===== config.mk =====
export PLATFORM = ihp-sg13g2
export DESIGN_NAME = sap_control_sequencer
export DESIGN_NICKNAME = d
export VERILOG_FILES = /design/src/rtl/sap_pkg.sv /design/src/rtl/sap_ring_counter.sv /design/src/rtl/sap_control_sequencer.sv
export SDC_FILE = /design/constraint.sdc
export NUM_CORES = 1
export LEC_CHECK = 0
export BUFFER_PORTS_ARGS = -buffer_cell sg13g2_buf_2
export CELL_PAD_IN_SITES_DETAIL_PLACEMENT = 1
export CELL_PAD_IN_SITES_GLOBAL_PLACEMENT = 2
export CORE_AREA = 18 18 81 84
export DETAILED_ROUTE_END_ITERATION = 6
export DIE_AREA = 0 0 99 102
export PLACE_DENSITY_LB_ADDON = 0.1
export SETUP_SLACK_MARGIN = 0.05
export SLEW_MARGIN = 10
export SYNTH_ARGS = -nofsm -noshare
export SYNTH_HDL_FRONTEND = slang
export SYNTH_SLANG_ARGS = --single-unit

===== constraint.sdc =====
create_clock -name clk -period 2.15 [get_ports clk]
set_input_delay 0.215 -clock clk [delete_from_list [all_inputs] [get_ports clk]]
set_output_delay 0.215 -clock clk [all_outputs]
set_load 0.005 [all_outputs]

===== src/rtl/sap_pkg.sv =====
// Shared constants for the SAP control path: opcodes, T-state encodings and
// the bit layout of the packed control word used by the datapath top level.
package sap_pkg;

    // Opcodes (upper nibble of IR)
    localparam logic [3:0] OP_LDA = 4'b0000;
    localparam logic [3:0] OP_ADD = 4'b0001;
    localparam logic [3:0] OP_SUB = 4'b0010;
    localparam logic [3:0] OP_OUT = 4'b1110;
    localparam logic [3:0] OP_HLT = 4'b1111;

    // One-hot T-states, bit0 = T1
    localparam logic [5:0] T1 = 6'b000001;
    localparam logic [5:0] T2 = 6'b000010;
    localparam logic [5:0] T3 = 6'b000100;
    localparam logic [5:0] T4 = 6'b001000;
    localparam logic [5:0] T5 = 6'b010000;
    localparam logic [5:0] T6 = 6'b100000;

    // Control-word bit positions
    localparam int unsigned CW_PC_INC   = 0;
    localparam int unsigned CW_PC_OUT   = 1;
    localparam int unsigned CW_MAR_LOAD = 2;
    localparam int unsigned CW_RAM_OUT  = 3;
    localparam int unsigned CW_IR_LOAD  = 4;
    localparam int unsigned CW_IR_OUT   = 5;
    localparam int unsigned CW_A_LOAD   = 6;
    localparam int unsigned CW_A_OUT    = 7;
    localparam int unsigned CW_B_LOAD   = 8;
    localparam int unsigned CW_ALU_SUB  = 9;
    localparam int unsigned CW_ALU_OUT  = 10;
    localparam int unsigned CW_OUT_LOAD = 11;
    localparam int unsigned CW_W        = 12;

    typedef logic [CW_W-1:0] ctrl_word_t;

endpackage


===== src/rtl/sap_ring_counter.sv =====
// Six-state one-hot ring counter. Reset lands on T1; halt_clr empties the ring
// so no T-state (and therefore no control) is active while the machine is halted.
module sap_ring_counter
    import sap_pkg::*;
(
    input  logic       clk,
    input  logic       rst,
    input  logic       advance,
    input  logic       halt_clr,
    output logic [5:0] ring
);

    logic [5:0] ring_q;

    // Ring register: reset beats halt, halt beats advance.
    always_ff @(posedge clk) begin
        if (rst) begin
            ring_q <= T1;
        end else if (halt_clr) begin
            ring_q <= 6'b000000;
        end else if (advance) begin
            ring_q <= {ring_q[4:0], ring_q[5]};
        end
    end

    assign ring = ring_q;

endmodule


===== src/rtl/sap_control_sequencer.sv =====
// SAP control sequencer: T-state ring plus opcode decode into the per-cycle
// control word, and the machine-wide halted flag.
module sap_control_sequencer
    import sap_pkg::*;
#(
    parameter int unsigned OPCODE_W = 4
) (
    input  logic                clk,
    input  logic                rst,
    input  logic                run,
    input  logic                step,
    input  logic [OPCODE_W-1:0] opcode,
    output logic [5:0]          t_state,
    output logic                pc_inc,
    output logic                pc_out,
    output logic                mar_load,
    output logic                ram_out,
    output logic                ir_load,
    output logic                ir_out,
    output logic                a_load,
    output logic                a_out,
    output logic                b_load,
    output logic                alu_sub,
    output logic                alu_out,
    output logic                out_load,
    output logic                halted
);

    logic       advance;
    logic       halt_entry;
    logic       halted_q;
    logic [3:0] op;
    logic [5:0] ring;
    ctrl_word_t cw;

    assign advance    = run | step;
    assign op         = opcode[3:0];
    // HLT waits in T4 until the next advancing edge, then freezes the machine.
    assign halt_entry = advance & (ring == T4) & (op == OP_HLT) & ~halted_q;

    sap_ring_counter u_ring (
        .clk      (clk),
        .rst      (rst),
        .advance  (advance),
        .halt_clr (halt_entry),
        .ring     (ring)
    );

    // Halted flag: set on HALT entry, cleared only by reset.
    always_ff @(posedge clk) begin
        if (rst) begin
            halted_q <= 1'b0;
        end else if (halt_entry) begin
            halted_q <= 1'b1;
        end
    end

    // Control decode from T-state and opcode; reset and halt force all zero.
    always_comb begin
        cw = '0;
        case (ring)
            T1: begin
                cw[CW_PC_OUT]   = 1'b1;
                cw[CW_MAR_LOAD] = 1'b1;
            end
            T2: cw[CW_PC_INC] = 1'b1;
            T3: begin
                cw[CW_RAM_OUT] = 1'b1;
                cw[CW_IR_LOAD] = 1'b1;
            end
            T4: begin
                case (op)
                    OP_LDA, OP_ADD, OP_SUB: begin
                        cw[CW_IR_OUT]   = 1'b1;
                        cw[CW_MAR_LOAD] = 1'b1;
                    end
                    OP_OUT: begin
                        cw[CW_A_OUT]    = 1'b1;
                        cw[CW_OUT_LOAD] = 1'b1;
                    end
                    default: ;
                endcase
            end
            T5: begin
                case (op)
                    OP_LDA: begin
                        cw[CW_RAM_OUT] = 1'b1;
                        cw[CW_A_LOAD]  = 1'b1;
                    end
                    OP_ADD, OP_SUB: begin
                        cw[CW_RAM_OUT] = 1'b1;
                        cw[CW_B_LOAD]  = 1'b1;
                    end
                    default: ;
                endcase
            end
            T6: begin
                case (op)
                    OP_ADD: begin
                        cw[CW_ALU_OUT] = 1'b1;
                        cw[CW_A_LOAD]  = 1'b1;
                    end
                    OP_SUB: begin
                        cw[CW_ALU_OUT] = 1'b1;
                        cw[CW_A_LOAD]  = 1'b1;
                        cw[CW_ALU_SUB] = 1'b1;
                    end
                    default: ;
                endcase
            end
            default: ;
        endcase
        if (rst || halted_q) begin
            cw = '0;
        end
    end

    assign t_state  = ring;
    assign halted   = halted_q;
    assign pc_inc   = cw[CW_PC_INC];
    assign pc_out   = cw[CW_PC_OUT];
    assign mar_load = cw[CW_MAR_LOAD];
    assign ram_out  = cw[CW_RAM_OUT];
    assign ir_load  = cw[CW_IR_LOAD];
    assign ir_out   = cw[CW_IR_OUT];
    assign a_load   = cw[CW_A_LOAD];
    assign a_out    = cw[CW_A_OUT];
    assign b_load   = cw[CW_B_LOAD];
    assign alu_sub  = cw[CW_ALU_SUB];
    assign alu_out  = cw[CW_ALU_OUT];
    assign out_load = cw[CW_OUT_LOAD];

endmodule


======== After elaboration in Yosys (flattened, before gate mapping) ========
Index checks and enable logic that the tools add are counted.
storage, ports and cells
  register bits after elaboration ......... 7
  bits in latches ......................... 0
  memory bits (writable) .................. 0
  ROM bits ................................ 0
  input port bits ......................... 8
  output and inout port bits .............. 19
  word-level logic and storage cells ...... 42
  memories ................................ 0
operators by class
  add/sub/neg operators ................... 0
  multipliers ............................. 0
  divide/modulo/power cells ............... 0
  $lt $le $gt $ge ......................... 0
  equality and inequality tests ........... 10
  shift-type cells ........................ 0
  mux-type cells .......................... 18
  bitwise operators ....................... 5
  reduce and logical (&&, ||, !) cells .... 6
operators by type and width
  kind                                                              number
  1-bit two-way mux                                                 13
  12-bit two-way mux                                                1
  4-bit == test (second input constant)                             2
  6-bit by 1-bit == test with 1-bit output (second input constant)  1
  6-bit by 2-bit == test with 1-bit output (second input constant)  1
  6-bit by 3-bit == test with 1-bit output (second input constant)  1
  6-bit by 4-bit == test with 1-bit output (second input constant)  1
  6-bit by 5-bit == test with 1-bit output (second input constant)  1
  6-bit == test (second input constant)                             1
  1-bit case mux with 2 select lines                                3
  4-bit by 1-bit == test with 1-bit output (second input constant)  1
  4-bit by 2-bit == test with 1-bit output (second input constant)  1
  4-bit zero test                                                   1
  2-bit OR reduction                                                2
  1-bit bitwise AND                                                 3
  3-bit OR reduction                                                1
  2-bit two-way mux                                                 1
  2-bit nonzero test                                                1
  1-bit logical OR                                                  1
  1-bit NOT                                                         1
  1-bit OR                                                          1

======== Depth between registers and ports, before layout ========
Gate-level depths: netlist of run 1.
  depth in word-level cells ............... 5
  gate-level depth with buffers ........... 4
  gate-level depth less buffers ........... 3

======== By module ========
From an unflattened synthesis of run 1, not the netlist that was laid out.
unflattened totals
  cells, all modules ...................... 76
  area total of the unflattened synthesis .. 1026.9 µm²
modules (own cells, without submodules)
  module                 times used  cells an instance  area an instance (µm²)
  sap_control_sequencer  1           49                 538.8
  sap_ring_counter       1           27                 488.1

======== Worst setup path after synthesis of run 1 ========
Ideal clock, no wire load.
  path kind ............................... register to output
  start point ............................. register u_ring.ring_q[5] (netlist: u_ring.ring[5])
  end point ............................... output port out_load
  data arrival time ....................... 0.824 ns
  path slack .............................. 1.111 ns
  cell stages (with the launch flop) ...... 5
  path buffers ............................ 1
  cells stage by stage .................... dfrbpq_1 -> nor2_1 -> nand4_1 -> nor4_1 -> buf_1
between the ends
  longest elaborated chain between the ends .. 3
ends and longest elaborated chain
  element                                   RTL line                      RTL
  start: declaration                        sap_ring_counter.sv:13        logic [5:0] ring_q;
  start signal: assignment                  sap_ring_counter.sv:22        ring_q <= {ring_q[4:0], ring_q[5]};
  6-bit by 4-bit == test with 1-bit output  sap_control_sequencer.sv:61   case (ring)
  1-bit two-way mux                         sap_control_sequencer.sv:61
  12-bit two-way mux                        sap_control_sequencer.sv:113  if (rst || halted_q) begin
  end: declaration                          sap_control_sequencer.sv:25   output logic out_load,
Every way passes these cells.

======== Worst setup path after layout of run 1 ========
  start point ............................. register u_ring.ring_q[5] (netlist: u_ring.ring[5])
  end point ............................... output port a_out
between the ends
  longest elaborated chain between the ends .. 3
ends and longest elaborated chain
  element                                   RTL line                      RTL
  6-bit by 4-bit == test with 1-bit output  sap_control_sequencer.sv:61
  1-bit two-way mux                         sap_control_sequencer.sv:61
  12-bit two-way mux                        sap_control_sequencer.sv:113
  end: declaration                          sap_control_sequencer.sv:21   output logic a_out,
Every way passes these cells.

==> run metrics, run 1 <==
worst r2r src u_ring.ring[5]; P_leak 164 nW; PD cells 223 nW/µm²; Distinct cells, synth 22; setup tns final 0 ps; final core occ 31.0%; H-tree depth 1; Critical-path top delay cell dfrbpq_1; CTS root buffer buf_2; multi-input logic area 548 µm²; Die Area 10,100 µm²; initial antenna violation count 0; Max-cap violations 0; busiest grt layer Metal2; first-pass detailed-route iteration total 2; antenna cells 0; drt wl/cell 23.9 µm; Metal2 Track Usage GR 10.2%; Max VDD drop 2.08 mV; Total GRT Usage 3.77%; Buf/Inv on CP 1; cts hold-fix bufs 0; worst hold margin 242 ps; critical path capture point type output port; total grt overflow 0; Vias per Instance 5.28; TritonCTS clock tree done; Rows 17; Reg area 343 µm²; CP Launch Type register; worst-path cell chain nor2_1 > nand4_1 > nor4_1 > buf_2; Area growth syn-to-layout 31.4%; io pins 27; Pwr Total 0.278 mW; Post-Syn Area 947 µm²; placed cell count 104; Die Ht 102 µm; YS warnings 1; worst path required time 1930 ps; HP Start rst; Port Buffers 26; vias in the first global route 638; drt drc 0; FF+latch count, synth 7; Final Hold Viols 0; routing usage on Metal3 5.39%; RSZ-0062 raised after global routing false; Top delay family on crit path simple AND/OR/NAND/NOR gates; crit-path max cell delay 250 ps; Worst-path clk slew 50 ps; worst skew pair latency 150 ps; initial core utilization 23.6%; Tap Cells 0; final slew viol count 0; FMAX 0.729 GHz; drt first-iter violations 24; Nets 117; final worst slack 778 ps; CTS Buffer Depth 2; CP arrival 1160 ps; non-filler instance count after layout 108; Num CTS Buffers 3; synthesized area per cell 12.8 µm²; Worst-Margin Slew 277 ps; cells after synthesis 74; sequential area share after synthesis 36.2%; Final setup violation count 0; ratio of cells with drive above 1 in the final layout 28.7%; HPWL after detailed placement 2.12 mm; Synth Flop Type dfrbpq_1; Critical Path Start u_ring.ring[5]; core area 4010 µm²; largest net degree at the start of global routing 8; DP Area 1210 µm²; clock sink count 7; RD Place Congestion 0.471; clock period minus worst slack 1370 ps; final instance area 1240 µm²; max-fanout violation count 0; Setup Skew 1.06 ps; period utilization 63.8%; fill count 324; outcome finished, final reports clean; Metal4 GRT Util 0%; die width 99 µm; worst-path maximum fanout 7; Slew HR 88.9%; Post-CTS Repair Setup Buffers 0; first-pass GRT wire length 4.13 mm; critical path class reg2out; post-cts resize count 0; DRT Wirelength 2.58 mm; hold crit path type in2reg; detailed-route via count 570; Post-DRT Antenna Nets 0; dpl ws 915 ps
-- where the power goes --
group / switching (mW) / internal (mW) / total, mW
clock: 0.0289 / 0.0289 / 0.0580
combinational: 0.0193 / 0.0158 / 0.0351
sequential: 0.00505 / 0.180 / 0.185
total: 0.0532 / 0.225 / 0.278
-- sequential cells by signal, summed over array words and instances, names as in the netlist --
register     flops
halted           1
u_ring.ring      6
-- cell usage after synthesis (3+ instances only) --
master,instances,area share (%)
dfrbpq_1,7,36
inv_1,5,2.9
nand2b_1,3,2.9
nor3_1,4,3.8
nand3_1,3,2.9
nor2_1,8,6.1
nand4_1,3,3.4
nand2_1,14,11
buf_1,3,2.3
o21ai_1,3,2.9
or2_1,3,2.9
a21oi_1,5,4.8
nor2b_1,3,2.9
-- worst paths after layout --
kind | depth (start not counted) | slack, ps | end
setup / recovery | 4 | 780 | a_out
hold / removal | 2 | 240 | u_ring.ring[5]
setup reg to reg | 3 | 1200 | halted
hold reg to reg | 2 | 350 | u_ring.ring[3]
-- logic make-up (layout without fill, tap and decap cells) --
group / after synthesis / count (layout) / share of synthesized area (%)
compound gates: 9 / 9 / 9.20
xor+xnor: 1 / 1 / 1.53
buf+inv: 8 / 36 / 5.17
flops: 7 / 7 / 36.2
mux: 1 / 1 / 1.92
other cells: 1 / 7 / 0.766
simple gates: 47 / 47 / 45.2
-- layout make-up --
type	instances	area share (%)
repair buffers	27	19.5
inverters	5	2.19
clock inverters	1	0.437
clock buffers	3	2.19
tie cells	7	4.08
flip-flops and latches	7	27.6
multi-input cells	58	44.0
-- layer usage --
| metal | share of wire, % | routed length, µm | vias up |
|---|---|---|---|
| Metal5 | 0 | 0 | - |
| Metal2 | 59 | 1530 | 256 |
| Metal4 | 0 | 0 | 0 |
| Metal3 | 41 | 1050 | 0 |
| Metal1 | - | - | 314 |
-- cell usage in the layout (no fill, tap or decap), types with 4 or more instances in the layout --
cell and count:
inv_1 6, nor2_1 8, dfrbpq_1 7, a21oi_1 5, buf_2 29, nand2_1 14, tiehi 7, nor3_1 4
-- worst reg2reg max path, stage delays in order (launching register included) --
cell      delay, ps
dfrbpq_1        250
nor2_1          230
nand4_1         210
o21ai_1         140
No activity file was read; power rests on OpenSTA's default activity.
==> run 2: changes to the inputs <==
- CORE_AREA: 18 18 81 84 -> not set
- CORE_UTILIZATION: not set -> 24
- DIE_AREA: 0 0 99 102 -> not set
- clock period: 2.15 -> 1.2 ns (I/O delays scaled with it)
==> run 2 against run 1 <==
- wire length up 3.9%
- final cell count up 10%
- final area up 9.9%
- register-to-register slack worse by 830 ps
- critical endpoint is now b_load
- clock power up 95%
- global-route usage up 0.35 points
==> run metrics, run 2 (same netlist as run 1, synthesis figures left out) <==
vias in the first global route 656 (was 638); ratio of cells with drive above 1 in the final layout 35.3% (was 28.7%); most common cell after layout, fill and taps aside buf_2 (unchanged); setup tns final 0 ps (unchanged); HPWL after detailed placement 2.13 mm (was 2.12 mm); hold endpoint u_ring.ring[3] (was u_ring.ring[5]); TritonCTS clock tree done (unchanged); Max VDD drop 1.97 mV (was 2.08 mV); drt wl/cell 22.5 µm (was 23.9 µm); RSZ-0062 raised after global routing true (was false); initial core utilization 25.1% (was 23.6%); Die Ht 97.8 µm (was 102 µm); Port Buffers 26 (unchanged); share of power burned in registers 64.6% (was 66.5%); critical path capture point type output port (unchanged); Final setup violation count 0 (unchanged); CP arrival 950 ps (was 1160 ps); CP Launch Type register (unchanged); Worst-path clk slew 60 ps (was 50 ps); HP Start step (was rst); Pint 0.408 mW (was 0.225 mW); worst r2r src u_ring.ring[3] (was u_ring.ring[5]); non-filler instance count after layout 119 (was 108); clock period minus worst slack 1070 ps; final slew viol count 0 (unchanged); Critical-path top delay cell dfrbpq_2 (was dfrbpq_1); Num CTS Buffers 3 (unchanged); Routed Metal4 length 25 µm (was 0 µm); DRT Wirelength 2.68 mm (was 2.58 mm); worst-path maximum fanout 5 (was 7); commonest non-fill, non-tap cells in the layout buf_2, nand2_1, buf_1, nor2_1, tiehi (was buf_2, nand2_1, nor2_1, dfrbpq_1, tiehi); Rows 16 (was 17); worst hold stages 4 (was 2); max reg flops 6 (unchanged); P_leak 141 nW (was 164 nW); Worst-Margin Slew 294 ps (was 277 ps); antenna cells 0 (unchanged); Final Hold Viols 0 (unchanged); die width 97.8 µm (was 99 µm); first-pass detailed-route iteration total 4 (was 2); Die Area 9570 µm² (was 10,100 µm²); worst flop-to-flop path endpoint halted (unchanged); drt drc 0 (unchanged); max-fanout violation count 0 (unchanged); Area growth syn-to-layout 44.4% (was 31.4%); Total GRT Usage 4.12% (was 3.77%); clock sink count 7 (unchanged); drt first-iter violations 40 (was 24); worst-path cell chain nor4_2 > nand3_1 > buf_4 > nor4_2 > buf_2 (was nor2_1 > nand4_1 > nor4_1 > buf_2); largest net degree at the start of global routing 9 (was 8); worst path required time 1080 ps (was 1930 ps); Setup Skew 8.84 ps (was 1.06 ps); crit-path max cell delay 210 ps (was 250 ps); reg2reg path depth 4 (was 3); Metal3 WL post-DR 1.13 mm (was 1.05 mm); placed cell count 107 (was 104); hold crit path type in2reg (unchanged); Max-cap violations 0 (unchanged); worst skew pair latency 160 ps (was 150 ps); CTS Buffer Depth 2 (unchanged); period utilization 89.5%; first-pass GRT wire length 4.25 mm (was 4.13 mm); Slew HR 88.3% (was 88.9%); RD Place Congestion 0.472 (was 0.471); H-tree depth 1 (unchanged); fill count 306 (was 324); Tap Cells 0 (unchanged); io pins 27 (unchanged); PD cells 376 nW/µm² (was 223 nW/µm²); cell mode on critical path nor4_2; total grt overflow 0 (unchanged); P_sw 0.106 mW (was 0.0532 mW); final core occ 36.3% (was 31.0%); detailed-route via count 632 (was 570); Clk network pwr share 21.9% (was 20.9%); CTS root buffer buf_2 (unchanged); R2R setup slack 370 ps (was 1200 ps); core area 3770 µm² (was 4010 µm²); Vias per Instance 5.31 (was 5.28); FMAX 0.931 GHz; Metal2 wire length 1.52 mm (was 1.53 mm); critical path class reg2out (unchanged); Nets 128 (was 117); Sw Ratio 20.6% (was 19.2%); initial antenna violation count 0 (unchanged); Comb power frac 13.5% (was 12.6%); Post-DRT Antenna Nets 0 (unchanged); outcome finished, final reports clean (unchanged); Pwr Total 0.514 mW (was 0.278 mW)
[run 2: changes by cell type in the layout (fill, tap and decap cells not counted)]
cell,change
dfrbpq_2,+5
dfrbpq_1,-5
buf_1,+9
nor2_2,+1
nor4_1,-1
nor3_1,-1
nor3_2,+1
nor2b_2,+1
buf_2,+1
buf_4,+1
nor2b_1,-1
nor4_2,+1
nor2_1,-1
[run 2: critical path: cells and delay by family (launching register included)]
| kind | cells | cell delay [ps] |
|---|---|---|
| DFF | 1 | 210 |
| buffers and inverters | 2 | 210 |
| and+or+nand+nor | 3 | 380 |
[run 2: power groups by stage]
stage | combinational (mW) | sequential, mW | clock, mW
finish | 0.0696 | 0.332 | 0.113
global route | 0.0784 | 0.333 | 0.128
CTS | 0.0684 | 0.329 | 0.114
detailed placement | 0.0662 | 0.334 | 0
global placement | 0.0658 | 0.333 | 0
floorplan | 0.0349 | 0.333 | 0
[run 2: worst max path at each step]
stage / startpoint / end / slack (ps) / cells after the start
after floorplan: u_ring.ring[5] / out_load / 260 / 4
after global placement: halted / alu_sub / 140 / 4
after detailed placement: halted / alu_sub / 130 / 4
after CTS: u_ring.ring[3] / a_out / 60 / 4
after global routing: halted / b_load / 30 / 5
final: halted / b_load / 130 / 5
[run 2: per-layer routing]
metal,share of wire [%],track usage (%),up-vias
Metal5,0,0,-
Metal4,0.93,0,0
Metal3,42,5.79,4
Metal2,57,11.4,290
Metal1,-,-,338
[run 2: layout make-up]
class / instances / area, µm² / area share (%)
Timing Repair Buffer: 38 / 332 / 24.3
Clock buffer: 3 / 27.2 / 1.99
Multi-Input combinational cell: 58 / 573 / 41.9
Sequential cell: 7 / 352 / 25.7
Tie cell: 7 / 50.8 / 3.71
Clock inverter: 1 / 5.44 / 0.398
Inverter: 5 / 27.2 / 1.99
[run 2: timing repair]
action                                  4_1_cts  5_1_grt
endpoints found under the hold margin         0        0
pin swaps                                     3        4
hold buffers                                  0        0
gates cloned                                  0        0
endpoints found under the setup margin        7       12
gates resized for setup                       2        8
setup buffers                                 3        5
[run 2: stage by stage]
step / hold slack [ps] / setup slack [ps] / area, µm²
after floorplan: 308 / 256 / 991
after global placement: 345 / 144 / 1230
after detailed placement: 358 / 131 / 1230
after CTS: 269 / 60.4 / 1310
after global routing: 290 / 25.4 / 1370
final: 264 / 126 / 1370
==> run 3: changes to the inputs <==
- CORE_AREA: not set -> 18 18 81 84
- CORE_UTILIZATION: 24 -> not set
- DIE_AREA: not set -> 0 0 99 102
- RECOVER_POWER: not set -> 50
- clock period: 1.2 -> 1.4 ns (I/O delays scaled with it)
==> run 3 against run 2 <==
- via count decreased by 7.0%
- sequential share of layout area increased by 1.3 points
- wire length decreased by 5.3%
- critical endpoint is now alu_sub
- largest power group unchanged
==> run metrics, run 3 (same netlist as run 1, synthesis figures left out) <==
share of power burned in registers 66.1% (was 64.6%); drt drc 0 (unchanged); Final Hold Viols 0 (unchanged); first-pass detailed-route iteration total 4 (unchanged); Num CTS Buffers 3 (unchanged); routing usage on Metal3 5.43% (was 5.79%); worst path required time 1260 ps (was 1080 ps); Comb power frac 12.5% (was 13.5%); critical path class reg2out (unchanged); Slew HR 88.4% (was 88.3%); Top delay family on crit path simple AND/OR/NAND/NOR gates (unchanged); worst-path maximum fanout 7 (was 5); RSZ-0062 raised after global routing false (was true); clock sink count 7 (unchanged); Final setup violation count 0 (unchanged); ratio of cells with drive above 1 in the final layout 23.6% (was 35.3%); non-filler instance count after layout 110 (was 119); Metal3 WL post-DR 1.09 mm (was 1.13 mm); Crit path depth 5 (unchanged); Total GRT Usage 3.60% (was 4.12%); initial core utilization 23.6% (was 25.1%); Worst-Margin Slew 292 ps (was 294 ps); Vias per Instance 5.35 (was 5.31); final slew viol count 0 (unchanged); period utilization 87.1%; hold crit path type in2reg (unchanged); Port Buffers 26 (unchanged); P_leak 162 nW (was 141 nW); Clk network pwr share 21.4% (was 21.9%); max reg flops 6 (unchanged); Die Ht 102 µm (was 97.8 µm); Metal2 Track Usage GR 9.36% (was 11.4%); Max-cap violations 0 (unchanged); CTS Buffer Depth 2 (unchanged); drt wl/cell 23.0 µm (was 22.5 µm); H-tree depth 1 (unchanged); Area growth syn-to-layout 33.7% (was 44.4%); Buf/Inv on CP 2 (unchanged); placed cell count 105 (was 107); reg2reg path depth 3 (was 4); DRT Wirelength 2.54 mm (was 2.68 mm); first-pass GRT wire length 3.96 mm (was 4.25 mm); CTS root buffer buf_2 (unchanged); Worst-path clk slew 50 ps (was 60 ps); most common cell after layout, fill and taps aside buf_2 (unchanged); Die Area 10,100 µm² (was 9570 µm²); Critical-path top delay cell dfrbpq_1 (was dfrbpq_2); crit-path max cell delay 230 ps (was 210 ps); outcome finished, final reports clean (unchanged); Pint 0.344 mW (was 0.408 mW); Rows 17 (was 16); antenna cells 0 (unchanged); setup tns final 0 ps (unchanged); total grt overflow 0 (unchanged); PD cells 339 nW/µm² (was 376 nW/µm²); Routed Metal4 length 0 µm (was 25 µm); FMAX 0.820 GHz; detailed-route via count 588 (was 632); Sw Ratio 19.8% (was 20.6%); Post-DRT Antenna Nets 0 (unchanged); clock period minus worst slack 1220 ps; Metal2 wire length 1.44 mm (was 1.52 mm); max-fanout violation count 0 (unchanged); core area 4010 µm² (was 3770 µm²); commonest non-fill, non-tap cells in the layout buf_2, nand2_1, buf_1 (was buf_2, nand2_1, buf_1, nor2_1, tiehi); CP Launch Type register (unchanged); worst skew pair latency 150 ps (was 160 ps); cts hold-fix bufs 0 (unchanged); HPWL after detailed placement 2.08 mm (was 2.13 mm); io pins 27 (unchanged); die width 99 µm (was 97.8 µm); P_sw 0.0847 mW (was 0.106 mW); worst hold stages 3 (was 4); CP arrival 1080 ps (was 950 ps); critical path capture point type output port (unchanged); largest net degree at the start of global routing 8 (was 9); Max VDD drop 2.16 mV (was 1.97 mV); vias in the first global route 647 (was 656); Setup Skew 7.72 ps (was 8.84 ps); Metal4 GRT Util 0% (unchanged); Tap Cells 0 (unchanged); initial antenna violation count 0 (unchanged); busiest grt layer Metal2 (unchanged); worst-path cell chain nor4_2 > nand3_1 > buf_4 > nor3_1 > buf_2 (was nor4_2 > nand3_1 > buf_4 > nor4_2 > buf_2); worst hold margin 240 ps (was 264 ps); drt first-iter violations 39 (was 40); TritonCTS clock tree done (unchanged); Nets 119 (was 128); RD Place Congestion 0.471 (was 0.472)
-- run 3: cell types whose count changed in the layout (fill, tap and decap cells not counted), sizes merged --
| cell | change |
|---|---|
| buf | -9 |
-- run 3: layout make-up --
type,instances,area [µm²]
timing repair buffer,29,250
sequential,7,343
multi-input combinational,58,562
clock buffer,3,27.2
inverter,5,27.2
fill,325,2740
clock inverter,1,5.44
tie,7,50.8
-- run 3: final timing paths --
check | end | slack (ps) | from
setup / recovery | alu_sub | 180 | u_ring.ring[0]
hold / removal | halted | 240 | rst
setup reg to reg | halted | 520 | u_ring.ring[5]
hold reg to reg | u_ring.ring[3] | 360 | u_ring.ring[3]
-- run 3: routing by layer --
layer | vias to the layer above | part of all wire (%)
Metal4 | 0 | 0
Metal3 | 0 | 43
Metal2 | 268 | 57
Metal5 | - | 0
Metal1 | 320 | -
-- run 3: metrics by stage --
step	total power [mW]	worst slack, ps	area [µm²]	utilization (%)
6_report	0.429	181	1270	31.6
5_1_grt	0.450	65.9	1270	31.6
4_1_cts	0.433	58.2	1250	31.2
3_5_place_dp	0.342	250	1220	30.4
3_3_place_gp	0.342	269	1220	30.4
2_1_floorplan	0.315	436	991	-
-- run 3: power groups by stage --
| stage | sequential, mW | clock, mW | combinational, mW |
|---|---|---|---|
| after floorplan | 0.285 | 0 | 0.0299 |
| after global placement | 0.287 | 0 | 0.0547 |
| after detailed placement | 0.287 | 0 | 0.0548 |
| after CTS | 0.284 | 0.0941 | 0.0548 |
| after global routing | 0.284 | 0.105 | 0.0610 |
| final | 0.284 | 0.0918 | 0.0535 |
-- run 3: timing repair --
item / CTS / global route
endpoints found under the setup margin: 0 / 4
setup buffers: 0 / 1
resized for setup: 0 / 2
-- run 3: tightest hold or removal path: stages --
cell and delay, ps:
buf_2 100, nand2b_1 90, o21ai_1 40
